### config.mk
export PLATFORM = ihp-sg13g2
export DESIGN_NAME = id_ex_stage
export DESIGN_NICKNAME = d
export VERILOG_FILES = /design/src/rtl/core_pkg.sv /design/src/rtl/hazard_detect.sv /design/src/rtl/id_ex_stage.sv
export SDC_FILE = /design/constraint.sdc
export NUM_CORES = 1
export LEC_CHECK = 0
export ABC_AREA = 1
export ABC_CLOCK_PERIOD_IN_PS = 14200
export BUFFER_PORTS_ARGS = -buffer_cell sg13g2_buf_2
export CAP_MARGIN = 40
export CORE_MARGIN = 18
export CORE_UTILIZATION = 30
export CTS_CLUSTER_DIAMETER = 30
export CTS_CLUSTER_SIZE = 4
export DETAILED_ROUTE_END_ITERATION = 6
export GPL_TIMING_DRIVEN = 0
export PLACE_DENSITY = 0.51
export SKIP_CTS_REPAIR_TIMING = 1
export SLEW_MARGIN = 15
export SYNTH_ARGS = -nofsm -noshare
export SYNTH_HDL_FRONTEND = slang
export SYNTH_SLANG_ARGS = --single-unit
### constraint.sdc
create_clock -name clk -period 14.2 [get_ports clk]
set_input_delay 2.13 -clock clk [delete_from_list [all_inputs] [get_ports clk]]
set_output_delay 2.13 -clock clk [all_outputs]
set_load 0.005 [all_outputs]
### src/rtl/core_pkg.sv
// Shared definitions for the 5-stage RV64 core: datapath width, ALUOp
// encodings, major opcodes and the decoded control bundle.
package core_pkg;

  localparam int XLEN = 64;

  localparam logic [1:0] ALUOP_ADD = 2'b00;
  localparam logic [1:0] ALUOP_BR  = 2'b01;
  localparam logic [1:0] ALUOP_R   = 2'b10;

  localparam logic [6:0] OPC_LOAD   = 7'b0000011;
  localparam logic [6:0] OPC_STORE  = 7'b0100011;
  localparam logic [6:0] OPC_ITYPE  = 7'b0010011;
  localparam logic [6:0] OPC_RTYPE  = 7'b0110011;
  localparam logic [6:0] OPC_BRANCH = 7'b1100011;

  typedef struct packed {
    logic       branch;
    logic       mem_read;
    logic       mem_to_reg;
    logic [1:0] alu_op;
    logic       mem_write;
    logic       alu_src;
    logic       reg_write;
  } ctrl_t;

  localparam ctrl_t CTRL_NOP = '0;

endpackage

### src/rtl/hazard_detect.sv
// Load-use hazard detection between the load sitting in EX and the
// instruction being decoded in ID. Purely combinational.
module hazard_detect (
  input  logic       ex_valid,
  input  logic       ex_mem_read,
  input  logic [4:0] ex_rd,
  input  logic       id_valid,
  input  logic [4:0] id_rs1,
  input  logic [4:0] id_rs2,
  input  logic       id_alu_src,
  input  logic       id_mem_write,
  output logic       lu
);

  logic rs1_hit;
  logic rs2_hit;

  assign rs1_hit = (ex_rd == id_rs1);
  // Only R-type, store and branch actually read rs2; I-type/load reuse the field.
  assign rs2_hit = (ex_rd == id_rs2) & (~id_alu_src | id_mem_write);

  assign lu = ex_valid & ex_mem_read & (ex_rd != 5'd0) & id_valid & (rs1_hit | rs2_hit);

endmodule

### src/rtl/id_ex_stage.sv
// ID/EX pipeline register: registers control and operands into EX, inserts
// bubbles on load-use hazard or flush, and counts inserted bubbles.
module id_ex_stage #(
  parameter int XLEN  = 64,
  parameter int CNT_W = 32
) (
  input  logic             clk,
  input  logic             reset,
  input  logic             id_valid,
  input  logic             id_branch,
  input  logic             id_MemRead,
  input  logic             id_MemToReg,
  input  logic             id_MemWrite,
  input  logic             id_ALUSrc,
  input  logic             id_RegWrite,
  input  logic [1:0]       id_ALUOp,
  input  logic [XLEN-1:0]  id_pc,
  input  logic [XLEN-1:0]  id_rs1_data,
  input  logic [XLEN-1:0]  id_rs2_data,
  input  logic [XLEN-1:0]  id_imm,
  input  logic [4:0]       id_rs1,
  input  logic [4:0]       id_rs2,
  input  logic [4:0]       id_rd,
  input  logic [3:0]       id_funct,
  input  logic             flush,
  input  logic             hold,
  output logic             ex_valid,
  output logic             ex_branch,
  output logic             ex_MemRead,
  output logic             ex_MemToReg,
  output logic             ex_MemWrite,
  output logic             ex_ALUSrc,
  output logic             ex_RegWrite,
  output logic [1:0]       ex_ALUOp,
  output logic [XLEN-1:0]  ex_pc,
  output logic [XLEN-1:0]  ex_rs1_data,
  output logic [XLEN-1:0]  ex_rs2_data,
  output logic [XLEN-1:0]  ex_imm,
  output logic [4:0]       ex_rs1,
  output logic [4:0]       ex_rs2,
  output logic [4:0]       ex_rd,
  output logic [3:0]       ex_funct,
  output logic             stall,
  output logic [CNT_W-1:0] bubble_count
);

  import core_pkg::*;

  function automatic logic [CNT_W-1:0] sat_inc(input logic [CNT_W-1:0] v);
    return (&v) ? v : v + {{(CNT_W-1){1'b0}}, 1'b1};
  endfunction

  ctrl_t            id_ctrl;
  ctrl_t            ctrl_p1;
  logic             vld_p1;
  logic [XLEN-1:0]  pc_p1;
  logic [XLEN-1:0]  rs1_data_p1;
  logic [XLEN-1:0]  rs2_data_p1;
  logic [XLEN-1:0]  imm_p1;
  logic [4:0]       rs1_p1;
  logic [4:0]       rs2_p1;
  logic [4:0]       rd_p1;
  logic [3:0]       funct_p1;
  logic [CNT_W-1:0] bubble_cnt;
  logic             lu;
  logic             load_bubble;

  always_comb begin
    id_ctrl            = CTRL_NOP;
    id_ctrl.branch     = id_branch;
    id_ctrl.mem_read   = id_MemRead;
    id_ctrl.mem_to_reg = id_MemToReg;
    id_ctrl.alu_op     = id_ALUOp;
    id_ctrl.mem_write  = id_MemWrite;
    id_ctrl.alu_src    = id_ALUSrc;
    id_ctrl.reg_write  = id_RegWrite;
  end

  hazard_detect u_hazard (
    .ex_valid     (vld_p1),
    .ex_mem_read  (ctrl_p1.mem_read),
    .ex_rd        (rd_p1),
    .id_valid     (id_valid),
    .id_rs1       (id_rs1),
    .id_rs2       (id_rs2),
    .id_alu_src   (id_ALUSrc),
    .id_mem_write (id_MemWrite),
    .lu           (lu)
  );

  assign stall       = lu & ~flush;
  assign load_bubble = flush | lu;

  // ID -> EX boundary; a flush must land even while the pipe is held
  always_ff @(posedge clk or posedge reset) begin
    if (reset) begin
      vld_p1      <= 1'b0;
      ctrl_p1     <= CTRL_NOP;
      pc_p1       <= '0;
      rs1_data_p1 <= '0;
      rs2_data_p1 <= '0;
      imm_p1      <= '0;
      rs1_p1      <= '0;
      rs2_p1      <= '0;
      rd_p1       <= '0;
      funct_p1    <= '0;
      bubble_cnt  <= '0;
    end else if (flush | ~hold) begin
      pc_p1       <= id_pc;
      rs1_data_p1 <= id_rs1_data;
      rs2_data_p1 <= id_rs2_data;
      imm_p1      <= id_imm;
      rs1_p1      <= id_rs1;
      rs2_p1      <= id_rs2;
      rd_p1       <= id_rd;
      funct_p1    <= id_funct;
      if (load_bubble) begin
        vld_p1     <= 1'b0;
        ctrl_p1    <= CTRL_NOP;
        bubble_cnt <= sat_inc(bubble_cnt);
      end else begin
        vld_p1     <= id_valid;
        ctrl_p1    <= id_valid ? id_ctrl : CTRL_NOP;
      end
    end
  end

  assign ex_valid     = vld_p1;
  assign ex_branch    = ctrl_p1.branch;
  assign ex_MemRead   = ctrl_p1.mem_read;
  assign ex_MemToReg  = ctrl_p1.mem_to_reg;
  assign ex_ALUOp     = ctrl_p1.alu_op;
  assign ex_MemWrite  = ctrl_p1.mem_write;
  assign ex_ALUSrc    = ctrl_p1.alu_src;
  assign ex_RegWrite  = ctrl_p1.reg_write;
  assign ex_pc        = pc_p1;
  assign ex_rs1_data  = rs1_data_p1;
  assign ex_rs2_data  = rs2_data_p1;
  assign ex_imm       = imm_p1;
  assign ex_rs1       = rs1_p1;
  assign ex_rs2       = rs2_p1;
  assign ex_rd        = rd_p1;
  assign ex_funct     = funct_p1;
  assign bubble_count = bubble_cnt;

endmodule

### ihp-sg13g2_excerpts/config.mk
# Some lines of ihp-sg13g2/config.mk
# The design's config.mk overrides what is set with ?=.
export DONT_USE_CELLS += \
sg13g2_lgcp_1 \
sg13g2_sighold \
sg13g2_slgcp_1 \
sg13g2_dfrbp_2
export IO_PLACER_V ?= Metal2
export IO_PLACER_H ?= Metal3
export CORE_MARGIN ?= 17.5
export PLACE_DENSITY ?= 0.65
export MIN_ROUTING_LAYER    ?= Metal2
export MAX_ROUTING_LAYER    ?= Metal5
### ihp-sg13g2_excerpts/tech.lef
# Some lines of ihp-sg13g2/lef/sg13g2_tech.lef
LAYER Metal2
  TYPE ROUTING ;
  DIRECTION VERTICAL ;
  PITCH 0.48 ;
  WIDTH 0.20 ;
END Metal2
LAYER Metal3
  TYPE ROUTING ;
  DIRECTION HORIZONTAL ;
  PITCH 0.42 ;
  WIDTH 0.20 ;
END Metal3
LAYER Metal4
  TYPE ROUTING ;
  DIRECTION VERTICAL ;
  PITCH 0.48 ;
  WIDTH 0.20 ;
END Metal4
LAYER Metal5
  TYPE ROUTING ;
  DIRECTION HORIZONTAL ;
  PITCH 0.42 ;
  WIDTH 0.20 ;
END Metal5
# Some lines of ihp-sg13g2/lef/sg13g2_stdcell.lef
SITE CoreSite
  CLASS CORE ;
  SIZE 0.48 BY 3.78 ;
END CoreSite
### ihp-sg13g2_excerpts/setRC.tcl
# Some lines of ihp-sg13g2/setRC.tcl
# Resistance in kohm and capacitance in pF, per um of wire. Final timing uses extracted values instead.
set_layer_rc -layer Metal2 -resistance 2.53519E-03 -capacitance 1.69121E-04
set_layer_rc -layer Metal3 -resistance 1.54329E-03 -capacitance 1.82832E-04
set_layer_rc -layer Metal4 -resistance 6.31424E-04 -capacitance 1.66454E-04
set_layer_rc -layer Metal5 -resistance 6.84051E-04 -capacitance 8.57431E-05
set_wire_rc -signal -resistance 2.07259E-03 -capacitance 1.73072E-04
set_wire_rc -clock -resistance 2.48603E-03 -capacitance 1.44812E-04
### ihp-sg13g2_excerpts/cells.lib
/* Parts of the Liberty data used for synthesis and timing (excerpt, values as in the source).
   Cells: for some kinds of gate, the type with the most total area after synthesis of the first
   run. It also covers part of the worst setup path after layout of the first run. Some of that
   path's arcs have their delay table, with only the index points near the path's slews and loads.
   Of an arc's conditions, only those that set its delay on the path are kept. Other cells,
   attributes and tables are omitted. */
/* ihp-sg13g2/lib/sg13g2_stdcell_typ_1p20V_25C.lib */
library (sg13g2_stdcell_typ_1p20V_25C) {
  delay_model : table_lookup;
  capacitive_load_unit (1,pf);
  leakage_power_unit : "1pW";
  time_unit : "1ns";
  voltage_unit : "1V";
  input_threshold_pct_fall : 50;
  input_threshold_pct_rise : 50;
  nom_temperature : 25;
  nom_voltage : 1.2;
  output_threshold_pct_fall : 50;
  output_threshold_pct_rise : 50;
  slew_lower_threshold_pct_fall : 20;
  slew_lower_threshold_pct_rise : 20;
  slew_upper_threshold_pct_fall : 80;
  slew_upper_threshold_pct_rise : 80;
  operating_conditions (sg13g2_stdcell_typ_1p20V_25C) {
    process : 1;
    temperature : 25;
    voltage : 1.2;
  }
  lu_table_template (TIMING_DELAY_7x7ds1) {
    variable_1 : input_net_transition;
    variable_2 : total_output_net_capacitance;
  }
  cell (sg13g2_a221oi_1) {
    area : 14.5152;
    pin (Y) {
      direction : "output";
      function : "!((A1*A2)+(B1*B2)+C1)";
      timing () {
        related_pin : "C1";
        timing_sense : negative_unate;
        timing_type : combinational;
        when : "(!A1 * !A2 * B1 * !B2)";
        cell_rise (TIMING_DELAY_7x7ds1) {
          index_1 ("0.0186, 0.0966");
          index_2 ("0.001, 0.0234");
          values ( \
            "0.0608354, 0.227885", \
            "0.0892334, 0.26018" \
          );
        }
      }
    }
    pin (A1) {
      direction : "input";
      capacitance : 0.00296655;
    }
    pin (A2) {
      direction : "input";
      capacitance : 0.00300247;
    }
    pin (B1) {
      direction : "input";
      capacitance : 0.00292453;
    }
    pin (B2) {
      direction : "input";
      capacitance : 0.00302059;
    }
    pin (C1) {
      direction : "input";
      capacitance : 0.0028559;
    }
  }
  cell (sg13g2_buf_2) {
    area : 9.072;
    pin (X) {
      direction : "output";
      function : "A";
      timing () {
        related_pin : "A";
        timing_sense : positive_unate;
        timing_type : combinational;
        cell_rise (TIMING_DELAY_7x7ds1) {
          index_1 ("0.0186, 0.0966, 0.174");
          index_2 ("0.001, 0.0468");
          values ( \
            "0.0560683, 0.126202", \
            "0.0935084, 0.164723", \
            "0.117733, 0.190429" \
          );
        }
      }
    }
    pin (A) {
      direction : "input";
      capacitance : 0.00261926;
    }
  }
  cell (sg13g2_dfrbpq_1) {
    area : 48.9888;
    cell_leakage_power : 510.516;
    pin (Q) {
      direction : "output";
      function : "IQ";
    }
    pin (CLK) {
      direction : "input";
      capacitance : 0.00276968;
    }
    pin (D) {
      direction : "input";
      capacitance : 0.00141962;
    }
    pin (RESET_B) {
      direction : "input";
      capacitance : 0.00508666;
    }
    ff (IQ,IQN) {
      clear : "RESET_B'";
      clocked_on : "CLK";
      next_state : "D";
    }
  }
  cell (sg13g2_inv_1) {
    area : 5.4432;
    pin (Y) {
      direction : "output";
      function : "!(A)";
      timing () {
        related_pin : "A";
        timing_sense : negative_unate;
        timing_type : combinational;
        cell_fall (TIMING_DELAY_7x7ds1) {
          index_1 ("0.0186, 0.0966");
          index_2 ("0.001, 0.0234");
          values ( \
            "0.0198838, 0.0721482", \
            "0.0396842, 0.11785" \
          );
        }
      }
    }
    pin (A) {
      direction : "input";
      capacitance : 0.00286745;
    }
  }
  cell (sg13g2_mux2_1) {
    area : 18.144;
    cell_leakage_power : 246.339;
    pin (X) {
      direction : "output";
      function : "(!S*A0)+(S*A1)";
    }
    pin (A0) {
      direction : "input";
      capacitance : 0.00278055;
    }
    pin (A1) {
      direction : "input";
      capacitance : 0.00288461;
    }
    pin (S) {
      direction : "input";
      capacitance : 0.00505031;
    }
  }
  cell (sg13g2_nand4_1) {
    area : 10.8864;
    pin (Y) {
      direction : "output";
      function : "!(A*B*C*D)";
      timing () {
        related_pin : "A";
        timing_sense : negative_unate;
        timing_type : combinational;
        cell_fall (TIMING_DELAY_7x7ds1) {
          index_1 ("0.0186, 0.0966, 0.174, 0.3294");
          index_2 ("0.001, 0.0234, 0.039");
          values ( \
            "0.0571422, 0.23621, 0.358715", \
            "0.0832838, 0.269501, 0.392465", \
            "0.101703, 0.302745, 0.426483", \
            "0.128065, 0.362824, 0.492718" \
          );
        }
      }
    }
    pin (A) {
      direction : "input";
      capacitance : 0.00287103;
    }
    pin (B) {
      direction : "input";
      capacitance : 0.00301034;
    }
    pin (C) {
      direction : "input";
      capacitance : 0.00302907;
    }
    pin (D) {
      direction : "input";
      capacitance : 0.00299934;
    }
  }
  cell (sg13g2_o21ai_1) {
    area : 9.072;
    cell_leakage_power : 126.64;
    pin (Y) {
      direction : "output";
      function : "!((A1+A2)*B1)";
      timing () {
        related_pin : "B1";
        timing_sense : negative_unate;
        timing_type : combinational;
        when : "(!A1 * A2)";
        cell_fall (TIMING_DELAY_7x7ds1) {
          index_1 ("0.0186, 0.0966, 0.174");
          index_2 ("0.001, 0.0234");
          values ( \
            "0.0305325, 0.125421", \
            "0.0513187, 0.164905", \
            "0.0623565, 0.198658" \
          );
        }
      }
    }
    pin (A1) {
      direction : "input";
      capacitance : 0.00337155;
    }
    pin (A2) {
      direction : "input";
      capacitance : 0.0033406;
    }
    pin (B1) {
      direction : "input";
      capacitance : 0.00320963;
    }
  }
}
# --- Yosys cells after proc, flatten, opt, wreduce, memory -nomap -nowiden ---
# Index checks and enable logic that the tools add are counted.
word_totals:
  regBits: 316
  latchBits: 0
  ramBits: 0
  rom_bits: 0
  in_bits: 288
  out_inout_bits: 317
  word_cells: 40
  mem_count: 0
op_classes:
  n_addsub: 1
  multipliers: 0
  div: 0
  n_lt_le_gt_ge: 0
  n_eq_ne: 2
  shift: 0
  muxes: 3
  n_bitwise: 14
  n_reduce_logical: 3
op_table:
  columns: ["cell", "n"]
  rows:
  - ["adder 32 x 1 -> 32 bit (second input constant)", 1]
  - ["AND reduction 32 bit", 1]
  - ["2-to-1 mux 8 bit", 2]
  - ["equality test 5 bit", 2]
  - ["bitwise AND 1 bit", 6]
  - ["nonzero test 5 bit", 1]
  - ["NOT 1 bit", 4]
  - ["OR 1 bit", 4]
  - ["AND reduction 3 bit", 1]
  - ["2-to-1 mux 1 bit", 1]

# --- Logic depth before layout (Yosys ltp) ---
# Gate-level depths: netlist of the first run.
depth:
  depth_word: 7
  depth_mapped: 17

# --- Hierarchy ---
# A second synthesis of the first run with hierarchy kept.
hier_totals:
  hier_cells: 851
  hier_area_um2: 23026.6
modules_own_cells:
  columns: ["module", "instances", "cells_per_inst", "area_per_inst_um2", "seq_area_each_um2"]
  rows:
  - ["id_ex_stage", 1, 822, 22729.0, 15480.5]
  - ["hazard_detect", 1, 29, 297.6, 0.0]

# --- Least setup slack after synthesis of the first run ---
# OpenSTA, ideal clock, no wires.
synth_path:
  kind: "in2out"
  startpoint: "input id_MemWrite"
  endpoint: "output stall"
  arrival_time_ns: 2.741
  setup_slack_ns: 9.329
  path_stages: 8
  path_cell_list: "inv_1 > nand2_1 > o21ai_1 > a221oi_1 > nand4_1 > o21ai_1 > nand4_1 > nor2_1"
synth_between:
  elab_chain_cells: 5
synth_rtl:
  columns: ["element", "line", "text"]
  rows:
  - ["start: declaration", "id_ex_stage.sv:13", "input logic id_MemWrite,"]
  - ["OR 1 bit", "hazard_detect.sv:20", "assign rs2_hit = (ex_rd == id_rs2) & (~id_alu_src | id_mem_write);"]
  - ["bitwise AND 1 bit", "hazard_detect.sv:20", null]
  - ["OR 1 bit", "hazard_detect.sv:22", "assign lu = ex_valid & ex_mem_read & (ex_rd != 5'd0) & id_valid & (rs1_hit | rs2_hit);"]
  - ["bitwise AND 1 bit", "hazard_detect.sv:22", null]
  - ["bitwise AND 1 bit", "id_ex_stage.sv:91", "assign stall = lu & ~flush;"]
  - ["end: declaration", "id_ex_stage.sv:43", "output logic stall,"]
# No other way between the ends.

# --- Final worst setup path of the first run ---
# Ends and elaborated chain as after synthesis.

# --- Use of the excerpt's cells after synthesis of the first run ---
synth_cell_usage:
  columns: ["cell_type", "n", "area_um2"]
  rows:
  - ["dfrbpq_1", 316, 15480.5]
  - ["mux2_1", 269, 4880.7]
  - ["o21ai_1", 47, 426.4]
  - ["inv_1", 41, 223.2]
  - ["nand4_1", 11, 119.8]
  - ["a221oi_1", 1, 14.5]
  - ["other types (18)", 172, 1836.1]
  - ["total", 857, 22981.1]

# --- Cell delays on the worst setup path of the routed design of the first run ---
# Loads are pin plus wire capacitance. Wire resistance can move a delay away from a plain table lookup.
layout_path_start:
  kind: "in2out"
  port_arrival_ns: 2.1300
layout_arcs:
  columns: ["cell_type", "arc", "edges", "input_wire_delay_ns", "input_slew_ns", "load_cap_pF", "cell_delay_ns", "out_arrival_ns"]
  rows:
  - ["buf_2", "A to X", "rise to rise", 0.0002, 0.0005, 0.0034, 0.0511, 2.1813]
  - ["inv_1", "A to Y", "rise to fall", 0.0000, 0.0185, 0.0079, 0.0360, 2.2173]
  - ["nand2_1", "A to Y", "fall to rise", 0.0000, 0.0296, 0.0075, 0.0451, 2.2625]
  - ["o21ai_1", "B1 to Y", "rise to fall", 0.0001, 0.0430, 0.0036, 0.0489, 2.3115]
  - ["a221oi_1", "C1 to Y", "fall to rise", 0.0000, 0.0511, 0.0060, 0.1100, 2.4215]
  - ["nand4_1", "A to Y", "rise to fall", 0.0000, 0.1407, 0.0044, 0.1234, 2.5449]
  - ["o21ai_1", "A2 to Y", "fall to rise", 0.0000, 0.1013, 0.0067, 0.1308, 2.6758]
  - ["nand4_1", "A to Y", "rise to fall", 0.0001, 0.1079, 0.0143, 0.1978, 2.8737]
  - ["nor2_1", "B to Y", "fall to rise", 0.0002, 0.1912, 0.0035, 0.0914, 2.9652]
  - ["buf_2", "A to X", "rise to rise", 0.0000, 0.0755, 0.0188, 0.1107, 3.0760]
layout_capture:
  arrival_time_ns: 3.0765
  required_time_ns: 12.0700
  setup_slack_ns: 8.9935

==> metrics.txt, run 1 <==
Die Footprint=97830 sq um; Area growth syn-to-layout=54.01%; Clock Sink Count=316; max frequency=about 190 MHz; Wirelength per Cell=37.02 um; H-tree levels=4; final design utilization=a little under half; area fraction in compound gates after synthesis=2.171%; Crit path arrival time=approximately 3 ns; CP endpoint kind=output port; Mapped Area=about 23000 sq um; #FFs+latches synth=about 320; slowest cell on the critical path=nand4_1; Final Hold Fails=0; clock tree buffer depth=3; Post-DP HPWL=52.60 mm; Net Switching=0.0005502 W; routed wire length=roughly 65 mm; Worst Hold Depth=2; I/O pins=605; total CTS buffers=around 120; maxcap violations=0; max-fanout violation count=1; worst slew pin tran=0.3669 ns; gr usage total=under 10%; clock slew at reported path FFs=0.02 ns; CTS tree=done; post-synthesis simple-gate area fraction=4.358%; initial DRC count=roughly 340; Layout Skew=0.004517 ns; Antenna Cells=0; fill cell count=about 4200; Yosys Warn Count=1; Site Rows=72; Max VDD drop=3.811 mV; most common cell after layout, fill and taps aside=buf_2; Critical Path Fanout Max=3; Die Y=about 310 um; HP Class=flip-flop to flip-flop; RSZ-0062 raised after global routing=false; core area=roughly 75000 sq um; vias in the first global route=10410; syn_area_per_cell=26.82 sq um; Reg2Reg Depth=19; Syn Inst Count=857; most frequent cells in the layout=buf_2, dfrbpq_1, mux2_1; GP Congestion=0.5652; Cell Chain, Critical Path=buf_2, inv_1, nand2_1, o21ai_1, a221oi_1, nand4_1, o21ai_1, nand4_1, nor2_1, buf_2; post-synthesis xor/xnor area fraction=1.705%; Setup Viol. Count Final=0; total gr overflow=0; status=complete, but fails checks; Reg2Reg Setup Slack=10.44 ns; CP peak stage delay=roughly 0.20 ns; TritonRoute pass-1 iters=4; register area share after synthesis=67.36%; period utilization=36.67%; first-pass GRT wire length=88.92 mm; Mapped Nets=1145; drt drc=0; part of the power in registers=39.7%; largest net degree at the start of global routing=17; minimum clock period after layout=around 5.2 ns; Fin Setup TNS=0 ns; largest family of logic cells by synthesized area=multiplexers; IO Port Bufs=between 600 and 700; vias per cell=5.468; Rel. slew slack=85.37%; Clk network pwr share=between 50% and 60%; Die X=312.8 um; share of layout cells above drive strength 1=between 40% and 50%; Initial Util=30.54%; post-synthesis cell type count=24; Crit Path Category=input port to output port; DRT antenna net count=0; Tapcell Cnt=0; Crit path required time=12.07 ns; Int Power=0.002704 W; switch share=about 17%; Nets=between 1500 and 2000; Startpoint Class=input port; Combinational Power Share=5.9%; failing checks=max-fanout violations; mux cell area share after synthesis=21.24%; Worst-Skew Late Latency=0.41 ns; Pins Over Slew Limit=0; initial antenna violation count=0; leakage dissipation=2843 nW; via count=9564; clock root cell=buf_8; Cell Pwr Density=92.03 nW/um^2
## power by group through the flow
stage	clock, W	sequential, W	combinational [W]
2_1_floorplan	0	0.00132	0.0000781
3_3_place_gp	0	0.00133	0.000189
3_5_place_dp	0	0.00130	0.000196
4_1_cts	0.00178	0.00129	0.000197
5_1_grt	0.00183	0.00130	0.000210
6_report	0.00177	0.00129	0.000193
## cells in the mapped netlist, drive strengths merged
cell	number	area share [%]
o21ai	47	1.9
nand2	72	2.6
xor2	7	0.44
nand3	5	0.20
nor2b	3	0.12
buf	40	2.2
and2	1	0.039
inv	41	0.97
dfrbpq	316	67
mux2	269	21
nand2b	1	0.039
nor3	8	0.47
nand4	11	0.52
xnor2	20	1.3
a22oi	2	0.094
nor2	8	0.25
nor4	1	0.095
a21oi	4	0.16
a221oi	1	0.063
## per-stage QoR
step	std cells	area, sq um	hold slack [ns]	setup slack [ns]	total power, W
final	1749	35390	0.2883	8.993	0.003257
after global placement	1461	28460	0.2790	4.019	0.001524
after floorplan	857	22980	0.2759	6.536	0.001399
after global routing	1749	35390	0.3014	8.885	0.003340
after CTS	1749	35390	0.2878	8.980	0.003274
after detailed placement	1555	29140	0.2808	8.980	0.001495
## cell type report
class                   instances  area [sq um]  area share, %
clock buffers                 130          5853          16.54
clock inverters                64         397.4          1.123
plain buffers                  40         504.4          1.425
multi-input cells             460          6773          19.14
inverters                      41         223.2         0.6305
flip-flops and latches        316         15480          43.74
repair buffers                698          6162          17.41
## logic make-up after synthesis
group	count (synthesis)
flip-flops	316
multiplexers	269
AND/OR/NAND/NOR	110
buffers and inverters	81
AO/OA/AOI/OAI	54
XOR/XNOR	27
## registers in the layout, indices dropped and copies added (netlist names), 2 cells and up
name / flops
ex_ALUOp: 2
ex_rd: 5
ex_imm: 64
ex_rs1_data: 64
ex_rs2: 5
ex_funct: 4
bubble_count: 32
ex_pc: 64
ex_rs1: 5
ex_rs2_data: 64
## routing by layer
| layer | global-route usage, % | share of wire, % | wire length [um] |
|---|---|---|---|
| Metal2 | 19.63 | 52 | 33570 |
| Metal3 | 14.14 | 47 | 30610 |
| Metal4 | 0 | 0.88 | 571 |
| Metal5 | 0 | 0 | 0 |
## final timing paths
kind | endpoint | start
max in group asynchronous | ex_pc[2] | reset
worst max register to register | bubble_count[6] | bubble_count[0]
min in group asynchronous | ex_rs1_data[63] | reset
worst max-delay path | stall | id_MemWrite
worst min-delay path | ex_ALUSrc | ex_ALUSrc
worst min register to register | ex_ALUSrc | ex_ALUSrc
## worst max-delay path: cells and delay by family
| family | cells | cell delay, ns |
|---|---|---|
| and+or+nand+nor | 4 | 0.46 |
| buffers and inverters | 3 | 0.20 |
| AOI/OAI and AO/OA | 3 | 0.29 |
No activity file was read; power rests on OpenSTA's default activity.
==> run 2: changes to the inputs <==
Settings changed: ABC_CLOCK_PERIOD_IN_PS 14200 to 4950.
Clock period 14.2 ns to 4.95 ns, I/O delays scaled along.
==> metrics.txt, run 2 (synthesized netlist as in run 1, its figures left out) <==
Wirelength per Cell=37.65 um (+1.7%); DRT antenna net count=0 (unchanged); Int Power=0.007739 W (+190%); CP endpoint kind=flip-flop; status=complete, but fails checks; Die Y=312.8 um (unchanged); gr usage total=8.445% (+0.13 points); core area=75250 sq um (unchanged); vias per cell=5.512 (+0.81%); worst slew pin tran=0.3620 ns (-0.004910 ns); Startpoint Class=flip-flop; Tapcell Cnt=0 (unchanged); first-pass GRT wire length=90.48 mm (+1.7%); Crit path arrival time=3.93 ns (+0.85 ns); minimum clock period after layout=3.652 ns; Worst-Skew Late Latency=0.42 ns (about the same); via count=9630 (+0.69%); leakage dissipation=2843 nW (about the same); most frequent cells in the layout=buf_2, dfrbpq_1, mux2_1; Clk network pwr share=54.2% (-0.2 points); Initial Util=30.54% (unchanged); clock slew at reported path FFs=0.02 ns (about the same); most common cell after layout, fill and taps aside=buf_2; Combinational Power Share=6.0% (about the same); routed wire length=65.78 mm (+1.6%); vias in the first global route=10670 (+2.5%); failing checks=max-fanout violations; Critical Path Fanout Max=8 (+5); CP delay by family, top=simple AND/OR/NAND/NOR gates; Layout Skew=0.005750 ns (+0.001233 ns); part of the power in registers=39.8% (about the same); Site Rows=72 (unchanged); origin of the critical flop-to-flop path=bubble_count[0]; Post-Layout Cell Count=1747 (-0.11%); Setup Viol. Count Final=0 (unchanged); max frequency=between 200 and 300 MHz; clock root cell=buf_8; crit path launch=bubble_count[0]; period utilization=73.77%; hold_sp=ex_branch; Pins Over Slew Limit=0 (unchanged); placed cells=1558 (+0.19%); final design utilization=47.00% (about the same); maxcap violations=0 (unchanged); max-fanout violation count=1 (unchanged); Final Hold Fails=0 (unchanged); GP Congestion=0.5717 (+1.2%); initial DRC count=416 (+23%); hold slack final=0.2890 ns (+0.0006770 ns); RSZ-0062 raised after global routing=false; Max VDD drop=5.938 mV (+56%); Cell Chain, Critical Path=nand3_1, nor3_2, nand4_1, nor3_2, nand4_1, nor3_2, nand4_1, nor3_2, nand4_1, buf_4, nor4_2, nand2_2, nand2_2, buf_16, buf_1, buf_16, buf_1, nand2_2, o21ai_1; Rel. slew slack=85.56% (+0.20 points); total gr overflow=0 (unchanged); total CTS buffers=118 (-4.1%); slowest cell on the critical path=nand4_1; CP peak stage delay=0.29 ns (+0.09 ns); CTS tree=done; H-tree levels=4 (unchanged); TritonRoute pass-1 iters=4 (unchanged); Cell Pwr Density=263.6 nW/um^2 (+190%); clock tree buffer depth=3 (unchanged); Antenna Cells=0 (unchanged); HP Class=flip-flop to flip-flop; Crit path required time=5.23 ns (-6.84 ns); Die Footprint=97830 sq um (unchanged); drt drc=0 (unchanged); switch share=16.94% (+0.052 points); Die X=312.8 um (unchanged); initial antenna violation count=0 (unchanged); largest net degree at the start of global routing=17 (unchanged); CP bufs+invs=5 (+2); Post-DP HPWL=53.40 mm (+1.5%); Net Switching=0.001579 W (+190%); Crit Path Category=flip-flop to flip-flop; share of layout cells above drive strength 1=45.28% (-0.23 points); Area growth syn-to-layout=53.88% (about the same); IO Port Bufs=604 (unchanged); Nets=1966 (-0.10%); Clock Sink Count=316 (unchanged); I/O pins=605 (unchanged)
==> run 2: final cells by class <==
type                            count  area [sq um]
Clock buffer                      129          5830
Buffer                             40         504.4
Timing Repair Buffer              701          6183
Sequential cell                   316         15480
Clock inverter                     60         366.5
Inverter                           41         225.0
Multi-Input combinational cell    460          6773
Fill cell                        4206         39880
==> run 2: stage by stage <==
stage          total power, W  area, sq um  worst slack (ns)  setup TNS [ns]
3_3_place_gp         0.004315        28460           -0.1464          -13.79
5_1_grt              0.009551        35360            0.7713               0
2_1_floorplan        0.003973        22980             1.310               0
4_1_cts              0.009366        35360             1.200               0
6_report             0.009321        35360             1.298               0
3_5_place_dp         0.004291        29170             1.229               0
==> run 2: final timing paths <==
path	slack, ns	cells after the start	endpoint
max	1.30	19	bubble_count[6]
min	0.29	2	ex_branch
max reg2reg	1.30	19	bubble_count[6]
min reg2reg	0.29	2	ex_branch
max in group asynchronous	3.22	7	ex_rs1_data[61]
min in group asynchronous	0.93	4	ex_pc[46]
==> run 2: routing by layer <==
| metal | wire length (um) | GRT usage, % | part of all wire, % |
|---|---|---|---|
| Metal2 | 33880 | 19.83 | 52 |
| Metal5 | 0 | 0 | 0 |
| Metal3 | 31000 | 14.45 | 47 |
| Metal4 | 896 | 0 | 1.4 |
==> run 2: power by group through the flow <==
| stage | registers (W) | clock network, W | logic [W] |
|---|---|---|---|
| final | 0.00371 | 0.00505 | 0.000556 |
| after detailed placement | 0.00373 | 0 | 0.000564 |
| after floorplan | 0.00375 | 0 | 0.000224 |
| after global placement | 0.00377 | 0 | 0.000543 |
| after CTS | 0.00371 | 0.00509 | 0.000567 |
| after global routing | 0.00373 | 0.00522 | 0.000602 |
==> run 2: worst min-delay path, stage by stage, from the launching register on <==
cell	delay, ns
dfrbpq_1	0.17
nand2_1	0.04
o21ai_1	0.04
==> run 3: changes to the inputs <==
Settings changed: ABC_CLOCK_PERIOD_IN_PS 4950 to 3800.
Clock period 4.95 ns to 3.8 ns, I/O delays scaled along.
==> metrics.txt, run 3 (synthesized netlist as in run 1, its figures left out) <==
Wirelength per Cell=37.54 um (-0.29%); CP endpoint kind=flip-flop; Worst Hold Depth=2 (unchanged); crit path launch=bubble_count[0]; largest net degree at the start of global routing=17 (unchanged); Net Switching=0.002055 W (+30%); Area after DPL=29170 sq um (unchanged); GP Congestion=0.5717 (unchanged); hold_sp=ex_branch; leakage dissipation=2839 nW (-0.11%); Final Hold Fails=0 (unchanged); Initial Util=30.54% (unchanged); Combinational Power Share=6.0% (about the same); RR Endpoint=bubble_count[6]; period utilization=88.72% (+15 points); placed cells=1558 (unchanged); Post-DP HPWL=53.40 mm (unchanged); Crit path required time=4.08 ns (-1.15 ns); I/O pins=605 (unchanged); maxcap violations=0 (unchanged); wl on Metal2=33.87 mm (about the same); gr usage total=8.445% (unchanged); failing checks=max-fanout violations; clock tree buffer depth=3 (unchanged); most common cell after layout, fill and taps aside=buf_2; Fin Setup TNS=0 ns (unchanged); drt drc=0 (unchanged); minimum clock period after layout=3.372 ns (-0.2802 ns); H-tree levels=4 (unchanged); final design utilization=47.06% (+0.068 points); Hold Crit Endpoint=ex_branch; IO Port Bufs=604 (unchanged); Die Y=312.8 um (unchanged); Tot Pwr=0.01214 W (+30%); HP Class=flip-flop to flip-flop; Reg2Reg Setup Slack=0.43 ns (-0.87 ns); clock slew at reported path FFs=0.02 ns (about the same); Clk network pwr share=54.2% (about the same); Max VDD drop=7.725 mV (+30%); Site Rows=72 (unchanged); switch share=16.93% (about the same); worst slew pin tran=0.3632 ns (+0.001228 ns); Critical Path Fanout Max=8 (unchanged); via count=9623 (-0.073%); Area growth syn-to-layout=54.10%; max frequency=296.6 MHz (+8.3%); Crit Path Category=flip-flop to flip-flop; Post-Layout Cell Count=1753 (+0.34%); Tapcell Cnt=0 (unchanged); initial DRC count=437 (+5.0%); Die Footprint=97830 sq um (unchanged); Rel. slew slack=85.51% (about the same); TritonRoute pass-1 iters=4 (unchanged); first-pass GRT wire length=90.48 mm (unchanged); initial antenna violation count=0 (unchanged); Antenna Cells=0 (unchanged); Worst-Skew Late Latency=0.42 ns (about the same); Reg2Reg Depth=22 (+3); DRT antenna net count=0 (unchanged); vias in the first global route=10670 (unchanged); Nets=1972 (+0.31%); vias per cell=5.489 (-0.41%); Startpoint Class=flip-flop; Crit path arrival time=3.65 ns (-0.28 ns); status=complete, but fails checks; routed wl Metal4=919 um (+2.6%); Int Power=0.01008 W (+30%); share of layout cells above drive strength 1=45.35% (+0.073 points); origin of the critical flop-to-flop path=bubble_count[0]; Setup Viol. Count Final=0 (unchanged); CTS tree=done; Layout Skew=0.006265 ns (+0.0005147 ns); clock root cell=buf_8; core area=75250 sq um (unchanged); routed wire length=65.81 mm (about the same); most frequent cells in the layout=buf_2, dfrbpq_1, mux2_1; RSZ-0062 raised after global routing=false; total gr overflow=0 (unchanged); part of the power in registers=39.8% (about the same); Cell Pwr Density=342.8 nW/um^2 (+30%); max-fanout violation count=1 (unchanged); Pins Over Slew Limit=0 (unchanged); WL Metal3=31.02 mm (about the same); post-route cell area=35410 sq um (+0.14%); Die X=312.8 um (unchanged); total CTS buffers=118 (unchanged); Clock Sink Count=316 (unchanged)
-- run 3: changes by cell type in the layout (fill, tap and decap cells not counted), sizes merged --
| cell | previous run | this run |
|---|---|---|
| buf | 870 | 876 |
-- run 3: worst max-delay path by stage --
stage / end / depth (start not counted)
after floorplan: bubble_count[0] / 1
after CTS: bubble_count[8] / 19
after detailed placement: bubble_count[8] / 19
after global routing: bubble_count[8] / 22
final: bubble_count[6] / 22
after global placement: ex_rs2_data[49] / 2
-- run 3: area by class of cell --
class                   count  area (sq um)
fillers                  4206         39830
repair buffers            707          6234
clock buffers             129          5830
inverters                  41         225.0
multi-input cells         460          6773
plain buffers              40         504.4
clock inverters            60         366.5
flip-flops and latches    316         15480
-- run 3: worst max-delay path, stage by stage, from the launching register on --
cell and delay, ns:
dfrbpq_1 0.23, nand3_1 0.19, nor3_2 0.18, nand4_1 0.15
buf_2 0.12, nor3_2 0.17, nand4_1 0.18, buf_2 0.12
nor3_2 0.13, nand4_1 0.14, buf_2 0.11, nor3_2 0.14
nand4_1 0.14, buf_4 0.12, nor4_2 0.20, nand2_2 0.09
nand2_2 0.09, buf_16 0.10, buf_2 0.17, buf_16 0.12
buf_1 0.23, nand2_2 0.08, o21ai_1 0.05
-- run 3: per-layer routing --
layer   global-route usage (%)  share of wire [%]
Metal5                       0                  0
Metal4                       0                1.4
Metal3                   14.45                 47
Metal2                   19.83                 51
-- run 3: stage by stage --
step | setup slack [ns] | hold WS (ns)
2_1_floorplan | 0.3328 | 0.2759
3_5_place_dp | 0.07883 | 0.2821
3_3_place_gp | -1.124 | 0.2808
6_report | 0.4285 | 0.2890
4_1_cts | 0.04960 | 0.2862
5_1_grt | 0.07069 | 0.2766
-- run 3: power groups by stage --
stage                     logic [W]  registers, W  clock network, W
after floorplan            0.000292       0.00488                 0
after global placement     0.000707       0.00491                 0
after detailed placement   0.000734       0.00486                 0
after CTS                  0.000739       0.00484           0.00663
after global routing       0.000784       0.00486           0.00680
final                      0.000724       0.00483           0.00658
